<file path="config.mk">
export PLATFORM = ihp-sg13g2
export DESIGN_NAME = wrap_tally_display
export DESIGN_NICKNAME = d
export VERILOG_FILES = /design/src/rtl/tally_pkg.sv /design/src/rtl/seg7_decoder.sv /design/src/rtl/wrap_tally_display.sv
export SDC_FILE = /design/constraint.sdc
export NUM_CORES = 1
export LEC_CHECK = 0
export BUFFER_PORTS_ARGS = -buffer_cell sg13g2_buf_2
export CORE_AREA = 20 20 83 86
export CTS_CLUSTER_DIAMETER = 50
export DETAILED_ROUTE_END_ITERATION = 12
export DIE_AREA = 0 0 103 106
export PLACE_DENSITY = 0.74
export REMOVE_ABC_BUFFERS = 1
export SLEW_MARGIN = 25
export SYNTH_ARGS = -nofsm -noshare
export SYNTH_HDL_FRONTEND = slang
export SYNTH_SLANG_ARGS = --single-unit
</file>
<file path="constraint.sdc">
create_clock -name clk -period 1.65 [get_ports clk]
set_clock_uncertainty 0.2 [all_clocks]
set_input_delay 0.0825 -clock clk [delete_from_list [all_inputs] [get_ports clk]]
set_output_delay 0.0825 -clock clk [all_outputs]
set_load 0.005 [all_outputs]
</file>
<file path="src/rtl/tally_pkg.sv">
// Shared constants for the wrap tally: counter limits, BCD bounds and
// seven-segment patterns in {g,f,e,d,c,b,a} order, active-high.
package tally_pkg;

    localparam logic [3:0] LAST_COUNT = 4'd6;
    localparam logic [3:0] BCD_MAX    = 4'd9;

    localparam logic [6:0] SEG_0     = 7'b0111111;
    localparam logic [6:0] SEG_1     = 7'b0000110;
    localparam logic [6:0] SEG_2     = 7'b1011011;
    localparam logic [6:0] SEG_3     = 7'b1001111;
    localparam logic [6:0] SEG_4     = 7'b1100110;
    localparam logic [6:0] SEG_5     = 7'b1101101;
    localparam logic [6:0] SEG_6     = 7'b1111101;
    localparam logic [6:0] SEG_7     = 7'b0000111;
    localparam logic [6:0] SEG_8     = 7'b1111111;
    localparam logic [6:0] SEG_9     = 7'b1101111;
    localparam logic [6:0] SEG_BLANK = 7'b0000000;

    typedef struct packed {
        logic [3:0] tens;
        logic [3:0] ones;
    } bcd2_t;

endpackage

</file>
<file path="src/rtl/seg7_decoder.sv">
// Combinational BCD to seven-segment decode; non-BCD codes blank the digit.
module seg7_decoder
    import tally_pkg::*;
(
    input  logic [3:0] digit,
    output logic [6:0] seg
);

    always_comb begin
        seg = SEG_BLANK;
        case (digit)
            4'd0: seg = SEG_0;
            4'd1: seg = SEG_1;
            4'd2: seg = SEG_2;
            4'd3: seg = SEG_3;
            4'd4: seg = SEG_4;
            4'd5: seg = SEG_5;
            4'd6: seg = SEG_6;
            4'd7: seg = SEG_7;
            4'd8: seg = SEG_8;
            4'd9: seg = SEG_9;
            default: seg = SEG_BLANK;
        endcase
    end

endmodule

</file>
<file path="src/rtl/wrap_tally_display.sv">
// Counts 6->0 wraps of the upstream mod-7 counter into a two-digit BCD tally
// and scans it onto a multiplexed two-digit seven-segment display.
module wrap_tally_display
    import tally_pkg::*;
#(
    parameter int SCAN_DIV = 4
) (
    input  logic       clk,
    input  logic       rst,
    input  logic [3:0] count_in,
    input  logic       clr,
    output logic [3:0] tally_ones,
    output logic [3:0] tally_tens,
    output logic       wrap_pulse,
    output logic       ovf,
    output logic       err,
    output logic [6:0] seg,
    output logic [1:0] an
);

    localparam int                SCAN_W    = $clog2(SCAN_DIV);
    localparam logic [SCAN_W-1:0] SCAN_LAST = SCAN_W'(SCAN_DIV - 1);

    logic [3:0]        prev;
    logic              prev_vld;
    bcd2_t             tally;
    logic              wrap_hit;
    logic              tally_full;
    logic [SCAN_W-1:0] scan_cnt;
    logic              sel;
    logic [3:0]        digit_sel;

    function automatic bcd2_t bcd_inc(input bcd2_t v);
        bcd2_t r;
        r = v;
        if (v.ones == BCD_MAX) begin
            r.ones = 4'd0;
            r.tens = (v.tens == BCD_MAX) ? 4'd0 : v.tens + 4'd1;
        end else begin
            r.ones = v.ones + 4'd1;
        end
        return r;
    endfunction

    // prev_vld masks the first cycle after reset so a stale prev can never wrap
    always_ff @(posedge clk or posedge rst) begin
        if (rst) begin
            prev     <= 4'd0;
            prev_vld <= 1'b0;
        end else begin
            prev     <= count_in;
            prev_vld <= 1'b1;
        end
    end

    assign wrap_hit   = prev_vld && (prev == LAST_COUNT) && (count_in == 4'd0);
    assign tally_full = (tally.ones == BCD_MAX) && (tally.tens == BCD_MAX);

    // clr outranks a coincident wrap for the tally, but the pulse still fires
    always_ff @(posedge clk or posedge rst) begin
        if (rst) begin
            tally      <= '0;
            wrap_pulse <= 1'b0;
            ovf        <= 1'b0;
            err        <= 1'b0;
        end else begin
            wrap_pulse <= wrap_hit;
            if (clr) begin
                tally <= '0;
                ovf   <= 1'b0;
                err   <= 1'b0;
            end else begin
                if (wrap_hit) begin
                    tally <= bcd_inc(tally);
                    if (tally_full) begin
                        ovf <= 1'b1;
                    end
                end
                if (count_in > LAST_COUNT) begin
                    err <= 1'b1;
                end
            end
        end
    end

    always_ff @(posedge clk or posedge rst) begin
        if (rst) begin
            scan_cnt <= '0;
            sel      <= 1'b0;
        end else if (scan_cnt == SCAN_LAST) begin
            scan_cnt <= '0;
            sel      <= ~sel;
        end else begin
            scan_cnt <= scan_cnt + SCAN_W'(1);
        end
    end

    assign digit_sel  = sel ? tally.tens : tally.ones;
    assign an         = sel ? 2'b01 : 2'b10;
    assign tally_ones = tally.ones;
    assign tally_tens = tally.tens;

    seg7_decoder u_dec (
        .digit (digit_sel),
        .seg   (seg)
    );

endmodule

</file>
==> impl_metrics.ini, run 1 <==
[run_status]
status = finished clean

[min_path]
hold_path.class = flop to flop
hp-start = scan_cnt[0]
hold_depth = 1
holdPathEnd = scan_cnt[0]

[yosys]
yosys_warnings = 1
synth_comb_area_leader = simple AND/OR/NAND/NOR gates
synthTopCellsByArea = dfrbpq_1 (49%), mux2_1 (6.7%), a21oi_1 (4.3%), nand4_1 (3.4%), nor2_1 (3.4%)
synth_ff_type = dfrbpq_1
avgSynthCellArea_um2 = 16.8
syn-cell-area_um2 = 1900
ys_types = 26
synth-xor-area-share = 0.0458
syn_inst = 113
synth_top_cell_by_area = dfrbpq_1
synthSimpleGateAreaFrac = 0.237
yosysMostFrequentCell = dfrbpq_1
yosysSeqAreaShare = 0.490
synth_compound_gate_area_share = 0.109
synth_seq_cells = 19
synth_commonest_cells = dfrbpq_1 (19), a21oi_1 (9), nor2_1 (9)
synthDominantCellAreaShare = 0.490
synthMuxAreaShare = 0.0669

[worst_setup_path]
critPathLaunchType = flop
crit_fanout = 8
worstSetupEndpointType = output port
crit_type = flop to output port
reg2reg_to = tally_tens[2]
startpoint = sel
cp_data_arrival_time_ns = 1.20
critPathRequiredTime_ns = 1.37
rr_worst_depth = 4
worstReg2RegStart = tally_ones[0]
reg2reg_slack_ns = 0.36

[pwr]
powerDensity_nw_per_um2 = 352
vdd_drop_max_mv = 2.71
finalPower_uw = 810
leakagePower_nw = 103

[route]
drt-metal2-wl_um = 1980
top_layer = Metal4
drtIter0Drc = 92
firstDrtPassIters = 4
ant_nets = 0
vias = 922
vias_per_cell = 6.07
metal4WireLength_um = 114
wl_per_cell_um = 23.1
drc = 0
wl_um = 3520
wl_metal3_um = 1420

[clocking]
cts_sinks = 19
htreeDepth = 2
cts_tree = built
clk_pin_slew_ns = 0.05
insertion_delay_ns = 0.19
root_buffer = buf_2
clock_path_buffers = 2
cts_made_buffers = 5

[finish]
fin_nets = 160
final_cells = 152
finalInstanceArea_um2 = 2300
area_growth_pct = 21.0
drive_gt1_frac = 0.230
insertedDiodeCount = 0
fillers = 210
fin_util = 0.609
regArea_um2 = 931
multi_input_area_um2 = 871

[floorplanning]
die_x_um = 103
die-area_um2 = 10900
coreArea_um2 = 3770
die_h_um = 106
taps = 0
num_io_pins = 27
initial_core_util = 0.503
placementRows = 16

[sta]
hold_viol_final = 0
drv_fanout = 0
period_share = 0.901
worstMarginPinSlew_ns = 0.238
setup_violations = 0
slew_headroom = 0.905
rsz0062_at_grt = no
clock.fmax_mhz = 673
slew_violations = 0
fin_setup_tns_ns = 0
post-route-min-period_ns = 1.49

[global_routing]
grt_pass1_wl_um = 5820
grt_pass1_vias = 914
grt_max_degree = 9
gr-total-overflow = 0
grt_use_total = 0.0493
antenna_found_initial = 0

[place]
io_buffers = 26
place_inst = 139
dp_hpwl_um = 2620
routabilityCongestion = 0.511
placed_cell_area_um2 = 2140

[flow_run]
cap_viol_max_count = 0
==> cells by family (layout without fill, tap and decap cells) <==
group	count (synthesis)	after routing
other	1	1
xor gates and xnor gates	6	6
and+or+nand+nor	46	46
DFF	19	19
muxes	7	7
buffers and inverters	14	53
AOI/OAI and AO/OA	20	20
==> worst max-delay path, cell delays in order, from the launching register on <==
cell and delay, ns:
dfrbpq_1 0.29, mux2_1 0.21, buf_1 0.15, xnor2_1 0.12, a221oi_1 0.13, buf_2 0.11
==> per-stage QoR <==
stage                     setup WS, ns  hold WS [ns]
after floorplan                  0.446       -0.0853
after global placement           0.303      -0.00958
after detailed placement         0.266      -0.00911
after CTS                        0.100        0.0812
after global routing            0.0157        0.0977
final                            0.163        0.0807
==> flip-flops by register name (all words and copies together), names as in the netlist <==
register / flops
prev_vld: 1
scan_cnt: 2
prev: 4
tally_ones: 4
sel: 1
err: 1
ovf: 1
wrap_pulse: 1
tally_tens: 4
==> cell type report <==
class                   instances  share of cell area
clock buffers                   5              0.0197
repair buffers                 40               0.174
multi-input cells              79               0.379
flip-flops and latches         19               0.405
clock inverters                 1             0.00237
tie cells                       1             0.00316
inverters                       7              0.0174
==> cell usage in the layout, fill, tap and decap left out, types with 5 or more instances in the layout <==
cell type,count
mux2_1,7
dlygate4sd3_1,6
nor2_1,9
a21oi_1,9
nand4_1,6
dfrbpq_1,19
o21ai_1,5
buf_1,7
inv_1,7
nor2b_1,6
buf_2,31
==> power breakdown <==
part           total [mW]  internal [mW]  switching (mW)
logic              0.0322         0.0161          0.0161
clock network       0.155         0.0619          0.0934
registers           0.623          0.621         0.00196
total               0.810          0.699           0.111
==> worst max-delay path by stage <==
stage	endpoint	slack, ns	depth (start not counted)
floorplan	tally_tens[0]	0.45	4
global placement	tally_tens[0]	0.30	5
detailed placement	tally_tens[0]	0.27	5
CTS	tally_tens[0]	0.10	6
global route	seg[3]	0.02	5
finish	seg[3]	0.16	5
==> what timing repair did <==
action,4_1_cts,5_1_grt
resized for setup,0,0
endpoints found under the setup margin,0,3
hold buffers,6,0
setup buffers,0,1
hold endpoints to repair,13,0
==> layer usage <==
layer   global-route usage  up-vias
Metal1                   -      485
Metal2               0.143      406
Metal3              0.0662       31
Metal4                   0        0
Metal5                   0        -
Note: power is estimated with default switching activity, not from simulation.
==> run 2: changes to the inputs <==
--- a/config.mk
+++ b/config.mk
@@ -5,12 +5,12 @@
 export SDC_FILE = /design/constraint.sdc
 export NUM_CORES = 1
 export LEC_CHECK = 0
-export BUFFER_PORTS_ARGS = -buffer_cell sg13g2_buf_2
 export CORE_AREA = 20 20 83 86
 export CTS_CLUSTER_DIAMETER = 50
 export DETAILED_ROUTE_END_ITERATION = 12
 export DIE_AREA = 0 0 103 106
-export PLACE_DENSITY = 0.74
+export DONT_BUFFER_PORTS = 1
+export PLACE_DENSITY = 0.66
 export REMOVE_ABC_BUFFERS = 1
 export SLEW_MARGIN = 25
 export SYNTH_ARGS = -nofsm -noshare
==> run 2 against run 1 <==
Effect of this change:
- global-route usage shrank 0.59 points
- first-iteration DRC count shrank 55%
- design area shrank 10%
- critical path depth shrank 2
- sequential share of layout area grew 4.6 points
- combinational power shrank 21%
- clock power is essentially flat
- sequential cell count is the same
- sequential power is essentially flat
- setup slack gained 0.029 ns
- register-to-register slack is essentially flat
- clock-buffer cell count is the same
==> impl_metrics.ini, run 2 (same netlist as run 1, synthesis figures left out) <==
[sta]
whs_ns = 0.0766
worstMarginPinSlew_ns = 0.226
clock.fmax_mhz = 686
slew_violations = 0
hold_viol_final = 0
slew_headroom = 0.910
setup_violations = 0
period_share = 0.884
drv_fanout = 0
fin_setup_tns_ns = 0
post-route-min-period_ns = 1.46
rsz0062_at_grt = no

[route]
wl_metal3_um = 1510
drtIter0Drc = 41
wl_per_cell_um = 26.1
drt-metal2-wl_um = 1720
vias = 808
drc = 0
ant_nets = 0
vias_per_cell = 6.41
firstDrtPassIters = 4
metal4WireLength_um = 58
wl_um = 3290

[worst_setup_path]
critPathLaunchType = flop
crit_type = flop to output port
startpoint = sel
rr_worst_depth = 4
worstReg2RegStart = tally_ones[3]
critPathRequiredTime_ns = 1.37
cp_data_arrival_time_ns = 1.18
reg2reg_to = tally_tens[1]
reg2reg_slack_ns = 0.36
worstSetupEndpointType = output port
crit_fanout = 8

[pwr]
powerDensity_nw_per_um2 = 390
leakagePower_nw = 116
vdd_drop_max_mv = 8.61

[place]
dp_hpwl_um = 2470
routabilityCongestion = 0.529
place_inst = 111
io_buffers = 0

[finish]
area_growth_pct = 8.60
drive_gt1_frac = 0.0714
insertedDiodeCount = 0
layout_common_cells = dfrbpq_1 (19), nor2_1 (9), a21oi_1 (9)
layout_commonest_cell = dfrbpq_1
fin_nets = 134
final_cells = 126

[clocking]
cts_tree = built
cts_sinks = 19
clock_path_buffers = 2
root_buffer = buf_2
htreeDepth = 2
insertion_delay_ns = 0.19
cts_made_buffers = 5
cts-resized-gates = 0
clk_pin_slew_ns = 0.05

[min_path]
holdPathEnd = scan_cnt[1]
hp-start = scan_cnt[1]
hold_path.class = flop to flop
hold_depth = 1

[global_routing]
antenna_found_initial = 0
grt_max_degree = 15
grt_use_total = 0.0434
grt_pass1_wl_um = 5140
gr-total-overflow = 0
grt_pass1_vias = 789

[floorplanning]
die_h_um = 106
die_x_um = 103
num_io_pins = 27
placementRows = 16
initial_core_util = 0.503
die-area_um2 = 10900
coreArea_um2 = 3770
taps = 0

[run_status]
status = finished clean

[flow_run]
cap_viol_max_count = 0
-- run 2: changes by cell type in the layout (fill, tap and decap cells not counted) --
cell,delta
buf_2,-26
-- run 2: area by class of cell --
cell class	instances	area, um^2
Clock inverter	1	5.44
Fill cell	210	1710
Inverter	7	39.9
Timing Repair Buffer	14	163
Tie cell	1	7.26
Clock buffer	5	45.4
Multi-Input combinational cell	79	871
Sequential cell	19	931
-- run 2: worst max path at each step --
stage | cells after the start | to
after global routing | 5 | seg[6]
after global placement | 4 | tally_tens[0]
after CTS | 5 | tally_tens[0]
final | 3 | seg[3]
after floorplan | 4 | tally_tens[0]
after detailed placement | 4 | tally_tens[0]
-- run 2: what timing repair did --
action	4_1_cts	5_1_grt
hold buffers	6	0
setup endpoints to repair	0	1
hold endpoints to repair	18	0
setup buffers	0	1
-- run 2: power by group --
part / switching (mW) / total, mW / internal, mW
sequential: 0.00251 / 0.623 / 0.620
combinational: 0.0139 / 0.0255 / 0.0116
clock: 0.0934 / 0.155 / 0.0620
-- run 2: through the flow --
step	instance area, um^2	total power, mW	setup WS, ns	util
global route	2060	0.825	0.0886	0.547
global placement	1890	0.643	0.301	0.500
floorplan	1850	0.640	0.446	-
detailed placement	1890	0.644	0.299	0.500
finish	2060	0.804	0.192	0.547
CTS	2030	0.806	0.0836	0.539
-- run 2: layer usage --
metal | GRT usage | vias to the layer above | part of all wire
Metal1 | - | 438 | -
Metal2 | 0.111 | 359 | 0.52
Metal3 | 0.0688 | 11 | 0.46
Metal4 | 0 | 0 | 0.018
Metal5 | 0 | - | 0
-- run 2: worst max-delay path: stages, from the launching register on --
cell and delay, ns:
dfrbpq_1 0.31, mux2_1 0.26, or2_1 0.18, a221oi_1 0.24
